===== src/rtl/alu_req_sched.sv =====
// Round-robin scheduler sharing one register bank + ALU among NREQ requesters (IDLE->DEC->EXE->WB).
// Define ARB_FIXED_PRIO_EN for fixed lowest-index-wins arbitration instead of round-robin.
module alu_req_sched #(
    parameter int NREQ   = 2,
    parameter int INS_W  = 16,
    parameter int DATA_W = 32,
    parameter int ADDR_W = 5
) (
    input  logic                    clk,
    input  logic                    rst,
    input  logic [NREQ-1:0]         req_valid,
    input  logic [NREQ*INS_W-1:0]   req_ins,
    output logic [NREQ-1:0]         req_ready,
    output logic [NREQ-1:0]         rsp_valid,
    output logic [DATA_W-1:0]       rsp_data,
    output logic [3:0]              alu_op,
    output logic [ADDR_W-1:0]       rf_rs1,
    output logic [ADDR_W-1:0]       rf_rs2,
    output logic [ADDR_W-1:0]       rf_rd,
    output logic                    rf_wr_en,
    input  logic [DATA_W-1:0]       alu_out,
    output logic                    busy
);

    localparam int PTR_W = $clog2(NREQ);

    typedef enum logic [1:0] {IDLE, DEC, EXE, WB} state_t;

    state_t           state;
    state_t           state_nxt;
    logic [PTR_W-1:0] owner;
    logic [PTR_W-1:0] grant;
    logic [PTR_W-1:0] scan_idx;
    logic [PTR_W-1:0] base_ptr;
    logic             grant_vld;
    logic [INS_W-1:0] grant_ins;
    logic             accept;

`ifdef ARB_FIXED_PRIO_EN
    assign base_ptr = '0;
`else
    logic [PTR_W-1:0] rr_ptr;

    // The requester after the one just served gets first look next time.
    always_ff @(posedge clk or negedge rst) begin
        if (!rst) begin
            rr_ptr <= '0;
        end else if (accept) begin
            rr_ptr <= (int'(grant) == NREQ - 1) ? '0 : grant + 1'b1;
        end
    end

    assign base_ptr = rr_ptr;
`endif

    always_comb begin
        grant_vld = 1'b0;
        grant     = '0;
        scan_idx  = '0;
        for (int k = 0; k < NREQ; k++) begin
            scan_idx = PTR_W'((int'(base_ptr) + k) % NREQ);
            if (!grant_vld && req_valid[scan_idx]) begin
                grant_vld = 1'b1;
                grant     = scan_idx;
            end
        end
    end

    assign grant_ins = req_ins[int'(grant)*INS_W +: INS_W];
    assign accept    = (state == IDLE) && grant_vld;

    always_ff @(posedge clk or negedge rst) begin
        if (!rst) begin
            state <= IDLE;
        end else begin
            state <= state_nxt;
        end
    end

    // Ready is gated by reset so nothing appears accepted while the block is held in reset.
    always_comb begin
        state_nxt = state;
        req_ready = '0;
        rsp_valid = '0;
        rf_wr_en  = 1'b0;
        busy      = (state != IDLE);
        case (state)
            IDLE: begin
                if (grant_vld) begin
                    req_ready[grant] = rst;
                    state_nxt        = DEC;
                end
            end
            DEC: state_nxt = EXE;
            EXE: state_nxt = WB;
            WB: begin
                rf_wr_en         = 1'b1;
                rsp_valid[owner] = 1'b1;
                state_nxt        = IDLE;
            end
            default: state_nxt = IDLE;
        endcase
    end

    // Instruction fields are captured only on acceptance and held until the next one.
    always_ff @(posedge clk or negedge rst) begin
        if (!rst) begin
            alu_op   <= '0;
            rf_rs1   <= '0;
            rf_rs2   <= '0;
            rf_rd    <= '0;
            owner    <= '0;
            rsp_data <= '0;
        end else begin
            if (accept) begin
                alu_op <= grant_ins[15:12];
                rf_rs1 <= {{(ADDR_W-4){1'b0}}, grant_ins[11:8]};
                rf_rs2 <= {{(ADDR_W-4){1'b0}}, grant_ins[7:4]};
                rf_rd  <= {{(ADDR_W-4){1'b0}}, grant_ins[3:0]};
                owner  <= grant;
            end
            if (state == EXE) begin
                rsp_data <= alu_out;
            end
        end
    end

endmodule

===== config.mk =====
export PLATFORM = asap7
export DESIGN_NAME = alu_req_sched
export DESIGN_NICKNAME = d
export VERILOG_FILES = /design/src/rtl/alu_req_sched.sv
export SDC_FILE = /design/constraint.sdc
export NUM_CORES = 1
export LEC_CHECK = 0
export ABC_CLOCK_PERIOD_IN_PS = 480
export BUFFER_PORTS_ARGS = -buffer_cell BUFx2_ASAP7_75t_R
export CAP_MARGIN = 25
export CORE_AREA = 1.5 1.5 10.2 10.4
export CORNER = WC
export CTS_CLUSTER_SIZE = 12
export DETAILED_ROUTE_END_ITERATION = 8
export DIE_AREA = 0 0 11.7 11.9
export PLACE_DENSITY = 0.76
export SYNTH_ARGS = -nofsm -noshare
export SYNTH_HDL_FRONTEND = slang
export SYNTH_SLANG_ARGS = --single-unit

===== constraint.sdc =====
# times in ps, capacitances in fF
create_clock -name clk -period 480 [get_ports clk]
set_clock_uncertainty 5 [all_clocks]
set_input_delay 24 -clock clk [delete_from_list [all_inputs] [get_ports clk]]
set_output_delay 24 -clock clk [all_outputs]
set_load 0.5 [all_outputs]

==> results of run 1 <==
==> timing repair <==
item,4_1_cts,5_1_grt
hold buffers,102,30
resized for setup,0,0
setup endpoints to repair,0,2
setup buffers,0,3
endpoints found under the hold margin,101,74
==> worst max-delay path, delay by kind of cell, from the launching register on <==
kind	cells	cell delay, ps
buffers and inverters	1	30
AOI/OAI and AO/OA	1	89
DFF	1	125
and+or+nand+nor	2	97
==> sequential cells by signal, summed over array words and instances, names as in the netlist <==
| name | count |
|---|---|
| alu_op | 4 |
| state | 2 |
| base_ptr | 1 |
| rf_rd | 4 |
| rf_rs2 | 4 |
| rf_rs1 | 4 |
| owner | 1 |
| rsp_data | 32 |
==> power breakdown <==
group          internal (W)  switching (W)  total [W]
logic              0.000156       0.000129   0.000286
clock network     0.0000276      0.0000301  0.0000577
registers          0.000174      0.0000239   0.000198
total              0.000357       0.000183   0.000541
==> layout make-up <==
cell class	instances	share of cell area [%]
flip-flops and latches	52	34.3
inverters	56	4.29
tie cells	55	4.19
repair buffers	260	33.2
multi-input cells	111	19.0
clock buffers	8	1.65
well taps	64	3.25
==> cells in the final DEF, fill, tap and decap left out, types with 4 or more instances in the layout <==
master,instances
BUFx2,263
INVx1,55
DFFASRHQNx1,52
TIEHIx1,52
AO21x1,34
AND3x1,32
NOR2x1,17
AO221x1,12
AND2x2,4
AO221x2,4
==> cell families (layout without fill, tap and decap cells) <==
group / after synthesis / count (layout) / share of synthesized area, %
buffers and inverters: 74 / 324 / 11.6
xor gates and xnor gates: 1 / 1 / 0.461
other: 2 / 55 / 0.252
and+or+nand+nor: 57 / 57 / 14.5
AOI/OAI and AO/OA: 53 / 53 / 16.4
DFF: 52 / 52 / 56.7
==> cell usage after synthesis <==
master / n
INVx1: 56
DFFASRHQNx1: 52
AO21x1: 34
AND3x1: 32
NOR2x1: 17
BUFx2: 13
AO221x1: 12
AND2x2: 4
AO221x2: 4
BUFx6f: 3
OA211x2: 3
OR3x1: 2
AND2x4: 1
BUFx3: 1
BUFx4f: 1
NAND2x1: 1
TIEHIx1: 1
TIELOx1: 1
XOR2x2: 1
==> per-stage QoR <==
| stage | instances | hold slack (ps) |
|---|---|---|
| 5_1_grt | 606 | 7.72 |
| 4_1_cts | 573 | -29.6 |
| 3_3_place_gp | 463 | 61.2 |
| 6_report | 606 | 11.5 |
| 2_1_floorplan | 292 | -9.25 |
| 3_5_place_dp | 463 | 61.3 |
==> metal layers <==
metal	track usage [%]	up-vias
M1	-	1311
M5	4.94	0
M6	0	0
M2	15.3	1781
M4	2.91	92
M7	0	-
M3	18.8	286
==> final timing paths <==
check,endpoint
worst max register to register,rsp_data[22]$_DFFE_PN0P_
worst max-delay path,req_ready[1]
worst min register to register,rsp_data[13]$_DFFE_PN0P_
min in group asynchronous,rsp_data[26]$_DFFE_PN0P_
max in group asynchronous,alu_op[1]$_DFFE_PN0P_
worst min-delay path,alu_op[0]$_DFFE_PN0P_
==> summary.md, run 1 <==
| Metric | Value |
|---|---|
| Max-slew violation count | 0 |
| Total gr overflow | 0 |
| Share of cells above drive strength 1 | 52.0% |
| Final Critical Period | 456 ps |
| Top layer in use | M5 |
| H-tree Lvls | 2 |
| Cell accounting for the most synthesized area | DFFASRHQNx1 |
| Worst setup SP type | register |
| Unique masters post-synth | 19 |
| Clock latency on the worst-skew pair | 84 ps |
| Input/output buffers | 121 |
| Status | complete, no violations |
| CP Class | register to output port |
| I/O pins | 125 |
| Area of the core | 74.6 µm² |
| Die area | 139 µm² |
| Post-DR wirelength/cell | 1.77 µm |
| Rel. slew slack | 41.7% |
| CP max-delay cell | DFFASRHQNx1 |
| Worst Path Arrival | 427 ps |
| Wire length on M4 | 118 µm |
| Syn Std Cell Area | 34.8 µm² |
| Register Area | 19.7 µm² |
| Syn Inst Count | 239 |
| Post-placement cell area | 46.6 µm² |
| Critical R2R Launch | state[1]$_DFFE_PN0P_ |
| WL M2 | 299 µm |
| Dpl hpwl | 682 µm |
| Synth Register Bits | 52 |
| Via/cell ratio | 5.73 |
| Largest net degree at the start of global routing | 53 |
| TritonCTS buffer count | 5 |
| Hold depth | 4 |
| Max IR drop VDD | 2.88 mV |
| Final WS setup | 23.8 ps |
| Fmax | 2190 MHz |
| ANT nets after route | 0 |
| Residual DRC count | 0 |
| Die H | 11.9 µm |
| Fin util | 76.9% |
| CP Capture Type | output port |
| Fin crit share | 95.0% |
| Gpl congestion | 0.513 |
| N_diodes | 0 |
| Die X-Extent | 11.7 µm |
| PD cells | 9430 nW/µm² |
| Vias in the first global route | 3292 |
| Total track usage | 8.60% |
| Critical path origin | state[1]$_DFFE_PN0P_ |
| Worst slew pin tran | 186 ps |
| CTS clk-pin slew, worst paths | 67 ps |
| WP data required | 451 ps |
| Num rows | 32 |
| Synth area leaders | DFFASRHQNx1 (57%), AO21x1 (8.6%), AND3x1 (8.1%) |
| Max_cap viols | 0 |
| Crit-path max cell delay | 125 ps |
| Yosys Warn Count | 1 |
| Clock buffer depth | 2 |
| Design Area, Final | 57.4 µm² |
| Cells along the critical path | AND2x4 > OA211x2 > AND2x2 > BUFx2 |
| CTS tree | built |
| RSZ-0062 raised after global routing | no |
| Final TNS setup | 0 ps |
| CP max FO | 18 |
| DR vias | 3470 |
| Worst min-delay path startpoint | req_ins[12] |
| Reg2reg setup slack | 59 ps |
| Worst R2R Path Depth | 5 |
| Area Growth Syn to Fin | 65.1% |
| Initial drt markers | 154 |
| Mean Syn Cell Area | 0.145 µm² |
| Post-synthesis sequential area ratio | 56.7% |
| Clk sinks | 52 |
| Drt pass-1 iters | 4 |
| Multi-input logic area | 10.9 µm² |
| M3 routed wirelength | 552 µm |
| Dpl ws | 96.9 ps |
| Area share of the largest cell type after synthesis | 56.7% |
| FILL cells | 342 |
| Clock Tree Root | BUFx2 |
| # nets final | 609 |
| Routed WL | 1.08 mm |
| Overall power | 0.000541 W |
| First-pass GRT wire length | 1.52 mm |
| Initial core utilization | 46.6% |
| Final Hold Viols | 0 |
| Leakage dissipation | 541 nW |
| # setup viols final | 0 |
| Worst Hold Class | input port to register |
(Power assumes the default switching activity.)
==> run 2: changes to the inputs <==
- CORE_AREA: 1.5 1.5 10.2 10.4 -> 1.5 1.5 11.5 9.2
- DIE_AREA: 0 0 11.7 11.9 -> 0 0 13 10.7
- PLACE_DENSITY: 0.76 -> 0.77
==> summary.md, run 2 (synthesized netlist as in run 1, its figures left out) <==
| Metric | Value |
|---|---|
| Sw Pwr | 0.000180 W (-1.7%) |
| H-tree Lvls | 2 (unchanged) |
| CP max FO | 18 (unchanged) |
| # setup viols final | 0 (unchanged) |
| RSZ-0062 raised after global routing | no |
| Largest net degree at the start of global routing | 53 (unchanged) |
| CP Capture Type | output port |
| Residual DRC count | 0 (unchanged) |
| Cells along the critical path | AND2x4 > OA211x2 > AND2x2 > BUFx2 |
| Max_cap viols | 0 (unchanged) |
| WP data required | 451 ps (about the same) |
| Clock buffer depth | 2 (unchanged) |
| Total track usage | 8.40% (-0.20 points) |
| N_diodes | 0 (unchanged) |
| Crit-path max cell delay | 128 ps (+3 ps) |
| Vias in the first global route | 3249 (-1.3%) |
| Die X-Extent | 13 µm (+11%) |
| TritonCTS buffer count | 5 (unchanged) |
| Initial core utilization | 46.3% (-0.29 points) |
| Final Hold Viols | 0 (unchanged) |
| Worst Hold Class | input port to register |
| First-pass GRT wire length | 1.50 mm (-1.2%) |
| Gate power share | 53.4% (+0.6 points) |
| ANT nets after route | 0 (unchanged) |
| Commonest non-fill, non-tap cell in the layout | BUFx2 |
| Area of the core | 75.1 µm² (+0.63%) |
| CTS tree | built |
| Post-DR wirelength/cell | 1.68 µm (-5.5%) |
| Clk sinks | 52 (unchanged) |
| Input/output buffers | 121 (unchanged) |
| Fin util | 75.7% (-1.2 points) |
| Max reg flops | 32 (unchanged) |
| Via/cell ratio | 5.73 (about the same) |
| Area Growth Syn to Fin | 63.5% |
| Max IR drop VDD | 3.96 mV (+37%) |
| Num rows | 28 (-13%) |
| Worst slew pin tran | 241 ps (+54.4 ps) |
| Rel. slew slack | 24.7% (-17 points) |
| Clock latency on the worst-skew pair | 84 ps (about the same) |
| CTS clk-pin slew, worst paths | 70 ps (+3 ps) |
| Worst setup SP type | register |
| Fin crit share | 94.5% (-0.50 points) |
| Sw frac | 34.2% (+0.30 points) |
| Die H | 10.7 µm (-10%) |
| I/O pins | 125 (unchanged) |
| Gpl congestion | 0.519 (+1.2%) |
| Total gr overflow | 0 (unchanged) |
| Initial drt markers | 98 (-36%) |
| CP Class | register to output port |
| Drt pass-1 iters | 4 (unchanged) |
| PD cells | 9270 nW/µm² (-1.7%) |
| Most flop-heavy register | rsp_data |
| # resized after CTS | 0 (unchanged) |
| Dpl hpwl | 666 µm (-2.3%) |
| Share of cells above drive strength 1 | 52.0% (unchanged) |
| Fmax | 2200 MHz (+0.52%) |
| Clock share of power | 9.1% (-1.6 points) |
| CP max-delay cell | DFFASRHQNx1 |
| Power Internal | 0.000346 W (-3.1%) |
| Commonest non-fill, non-tap cells in the layout | BUFx2 (264), INVx1 (55), DFFASRHQNx1 (52), TIEHIx1 (52), AO21x1 (34) |
| FILL cells | 414 (+21%) |
| Routed WL | 1.00 mm (-6.8%) |
| Worst Path Arrival | 425 ps (-2 ps) |
| Part of the power in registers | 37.5% (+1.0 points) |
| Leakage dissipation | 534 nW (-1.4%) |
| # nets final | 609 (unchanged) |
| Final Critical Period | 454 ps (-2.38 ps) |
| Clock Tree Root | BUFx2 |
| Max-slew violation count | 0 (unchanged) |
| Die area | 139 µm² (about the same) |
| Status | complete, no violations |
| Final TNS setup | 0 ps (unchanged) |
| DR vias | 3426 (-1.3%) |
[run 2: power by group through the flow]
stage | sequential (W) | combinational [W] | clock [W]
6_report | 0.000198 | 0.000282 | 0.0000478
5_1_grt | 0.000200 | 0.000298 | 0.0000515
4_1_cts | 0.000199 | 0.000272 | 0.0000487
3_5_place_dp | 0.000202 | 0.000241 | 0
3_3_place_gp | 0.000201 | 0.000239 | 0
2_1_floorplan | 0.000197 | 0.000170 | 0
[run 2: layout make-up]
type                            count  area (µm²)  area share, %
Tap cell                           56        1.63           2.87
Inverter                           56        2.46           4.34
Multi-Input combinational cell    111        10.9           19.2
Sequential cell                    52        19.7           34.7
Tie cell                           55        2.41           4.23
Clock inverter                      1      0.0729          0.128
Timing Repair Buffer              260        19.0           33.4
Clock buffer                        7       0.642           1.13
[run 2: final timing paths]
| check | slack [ps] | depth (start not counted) | to | startpoint |
|---|---|---|---|---|
| worst max register to register | 54 | 5 | rf_rs2[0]$_DFFE_PN0P_ | state[0]$_DFFE_PN0P_ |
| min in group asynchronous | 17 | 3 | rf_rs1[3]$_DFFE_PN0P_ | rst |
| max in group asynchronous | 378 | 3 | rsp_data[6]$_DFFE_PN0P_ | rst |
| worst max-delay path | 26 | 4 | req_ready[0] | state[0]$_DFFE_PN0P_ |
| worst min-delay path | 12 | 4 | rf_rs1[3]$_DFFE_PN0P_ | req_ins[11] |
| worst min register to register | 95 | 2 | rsp_data[17]$_DFFE_PN0P_ | rsp_data[17]$_DFFE_PN0P_ |
[run 2: metrics by stage]
stage	setup WS [ps]	area (µm²)	hold WS (ps)	cells	power [W]
final	26.2	56.8	11.6	598	0.000527
after global routing	6.95	56.8	5.88	598	0.000550
after CTS	2.34	54.5	-31.0	566	0.000520
after detailed placement	96.5	46.3	61.1	456	0.000443
after global placement	106	46.3	60.9	456	0.000440
after floorplan	130	37.1	-9.25	292	0.000367
[run 2: critical path, delay by kind of cell (launching register included)]
family,cells,cell delay [ps]
DFF,1,128
and+or+nand+nor,2,92
buffers and inverters,1,29
AOI/OAI and AO/OA,1,89
[run 2: timing repair]
action                                  4_1_cts  5_1_grt
endpoints found under the hold margin        60       35
endpoints found under the setup margin        0        2
hold buffers                                102       29
setup buffers                                 0        3
[run 2: metal layers]
metal / part of all wire, % / vias up / GRT usage [%] / routed length (µm)
M1: - / 1311 / - / -
M6: 0 / 0 / 0 / 0
M5: 8.7 / 0 / 3.78 / 87
M2: 33 / 1755 / 16.3 / 326
M7: 0 / - / 0 / 0
M3: 50 / 266 / 17.9 / 496
M4: 9.2 / 94 / 2.95 / 92
==> run 3: changes to the inputs <==
- PLACE_DENSITY: 0.77 -> 0.81
==> summary.md, run 3 (synthesized netlist as in run 1, its figures left out) <==
| Metric | Value |
|---|---|
| Fin util | 75.7% (about the same) |
| Num rows | 28 (unchanged) |
| Die area | 139 µm² (unchanged) |
| Commonest non-fill, non-tap cell in the layout | BUFx2 |
| Sw frac | 33.9% (-0.30 points) |
| # nets final | 609 (unchanged) |
| Leakage dissipation | 534 nW (+0.15%) |
| DR vias | 3441 (+0.44%) |
| Max reg flops | 32 (unchanged) |
| FILL cells | 387 (-6.5%) |
| RSZ-0062 raised after global routing | no |
| Final Hold Slack | 15.8 ps (+4.23 ps) |
| Total gr overflow | 0 (unchanged) |
| Final Critical Period | 454 ps (-0.0392 ps) |
| Area of the core | 75.1 µm² (unchanged) |
| # setup viols final | 0 (unchanged) |
| Routed WL | 1.03 mm (+2.4%) |
| Post-DR wirelength/cell | 1.72 µm (+2.6%) |
| Gpl congestion | 0.538 (+3.6%) |
| Part of the power in registers | 37.4% (about the same) |
| Clock buffer depth | 2 (unchanged) |
| Design Area, Final | 56.8 µm² (about the same) |
| Most flop-heavy register | rsp_data |
| Final Hold Viols | 0 (unchanged) |
| Worst Path Arrival | 425 ps (about the same) |
| Sw Pwr | 0.000178 W (-1.2%) |
| Residual DRC count | 0 (unchanged) |
| PD cells | 9240 nW/µm² (-0.34%) |
| TritonCTS buffer count | 5 (unchanged) |
| Clk sinks | 52 (unchanged) |
| Input/output buffers | 121 (unchanged) |
| CTS clk-pin slew, worst paths | 66 ps (-4 ps) |
| CTS tree | built |
| Vias in the first global route | 3148 (-3.1%) |
| Clock latency on the worst-skew pair | 82 ps (about the same) |
| CP max FO | 18 (unchanged) |
| Worst slew pin tran | 154 ps (-86.5 ps) |
| I/O pins | 125 (unchanged) |
| # resized after CTS | 0 (unchanged) |
| H-tree Lvls | 2 (unchanged) |
| Gate power share | 53.3% (about the same) |
| Worst Hold Class | input port to register |
| Drt pass-1 iters | 4 (unchanged) |
| Clock Tree Root | BUFx2 |
| Initial drt markers | 77 (-21%) |
| Rel. slew slack | 51.8% (+27 points) |
| Commonest non-fill, non-tap cells in the layout | BUFx2 (262), INVx1 (55), DFFASRHQNx1 (52), TIEHIx1 (52), AO21x1 (34) |
| Post-placement cell area | 46.4 µm² (about the same) |
| Status | complete, no violations |
| WP data required | 451 ps (about the same) |
| N_diodes | 0 (unchanged) |
| Max IR drop VDD | 3.36 mV (-15%) |
| Max-slew violation count | 0 (unchanged) |
| Max_cap viols | 0 (unchanged) |
| Die X-Extent | 13 µm (unchanged) |
| Power Internal | 0.000347 W (+0.13%) |
| ANT nets after route | 0 (unchanged) |
| Final TNS setup | 0 ps (unchanged) |
| Share of cells above drive strength 1 | 51.9% (-0.089 points) |
| Die H | 10.7 µm (unchanged) |
| Worst setup SP type | register |
| CP Class | register to output port |
| Fmax | 2200 MHz (about the same) |
| CP Capture Type | output port |
| First-pass GRT wire length | 1.50 mm (about the same) |
| Area Growth Syn to Fin | 63.5% (about the same) |
| Largest net degree at the start of global routing | 33 (-38%) |
| Initial core utilization | 46.3% (unchanged) |
| Clock share of power | 9.2% (about the same) |
| Total track usage | 8.52% (+0.12 points) |
| Via/cell ratio | 5.76 (+0.61%) |
| Dpl hpwl | 674 µm (+1.3%) |
| Fin crit share | 94.5% (about the same) |
run 3: changes by cell type in the layout (fill, tap and decap cells not counted), sizes merged:
cell	before	now
INV	57	56
run 3: cell type report:
type                            count  area, µm²  share of cell area (%)
Multi-Input combinational cell    111       10.9                    19.2
Clock buffer                        7      0.714                    1.26
Tie cell                           55       2.41                    4.23
Timing Repair Buffer              260       19.0                    33.4
Tap cell                           56       1.63                    2.87
Sequential cell                    52       19.7                    34.7
Inverter                           56       2.46                    4.33
run 3: power by group through the flow:
stage | clock network (W) | registers [W] | logic (W)
3_3_place_gp | 0 | 0.000200 | 0.000238
2_1_floorplan | 0 | 0.000197 | 0.000170
3_5_place_dp | 0 | 0.000201 | 0.000242
6_report | 0.0000486 | 0.000197 | 0.000280
5_1_grt | 0.0000516 | 0.000199 | 0.000296
4_1_cts | 0.0000493 | 0.000198 | 0.000272
run 3: per-stage QoR:
step,std cells,worst slack (ps),total power [W]
global placement,456,103,0.000439
detailed placement,456,97.9,0.000443
floorplan,292,130,0.000367
CTS,565,7.56,0.000520
global route,597,5.71,0.000547
finish,597,26.2,0.000525
run 3: metal layers:
layer | up-vias | track usage [%] | wire length (µm)
M4 | 98 | 2.52 | 93
M2 | 1764 | 16.2 | 315
M7 | - | 0 | 0
M6 | 0 | 0 | 0
M5 | 0 | 5.05 | 109
M1 | 1310 | - | -
M3 | 269 | 17.9 | 508
run 3: worst max-delay path, cell delays in order, from the launching register on:
cell and delay, ps:
DFFASRHQNx1 128, AND2x4 45, OA211x2 90, AND2x2 49, BUFx2 29
run 3: timing repair:
item                                    in CTS  in global routing
endpoints found under the hold margin       71                 24
hold buffers                               102                 31
setup buffers                                0                  1
endpoints found under the setup margin       0                  2
run 3: path summary, 6_finish.rpt:
path | slack [ps] | depth (start not counted) | startpoint | endpoint
hold / removal | 16 | 4 | req_ins[1] | rf_rd[1]$_DFFE_PN0P_
max in group asynchronous | 389 | 4 | rst | rsp_data[27]$_DFFE_PN0P_
setup reg to reg | 80 | 5 | state[1]$_DFFE_PN0P_ | rf_rd[3]$_DFFE_PN0P_
setup / recovery | 26 | 4 | state[0]$_DFFE_PN0P_ | req_ready[1]
hold reg to reg | 95 | 2 | rsp_data[12]$_DFFE_PN0P_ | rsp_data[12]$_DFFE_PN0P_
min in group asynchronous | 22 | 4 | rst | rsp_data[13]$_DFFE_PN0P_
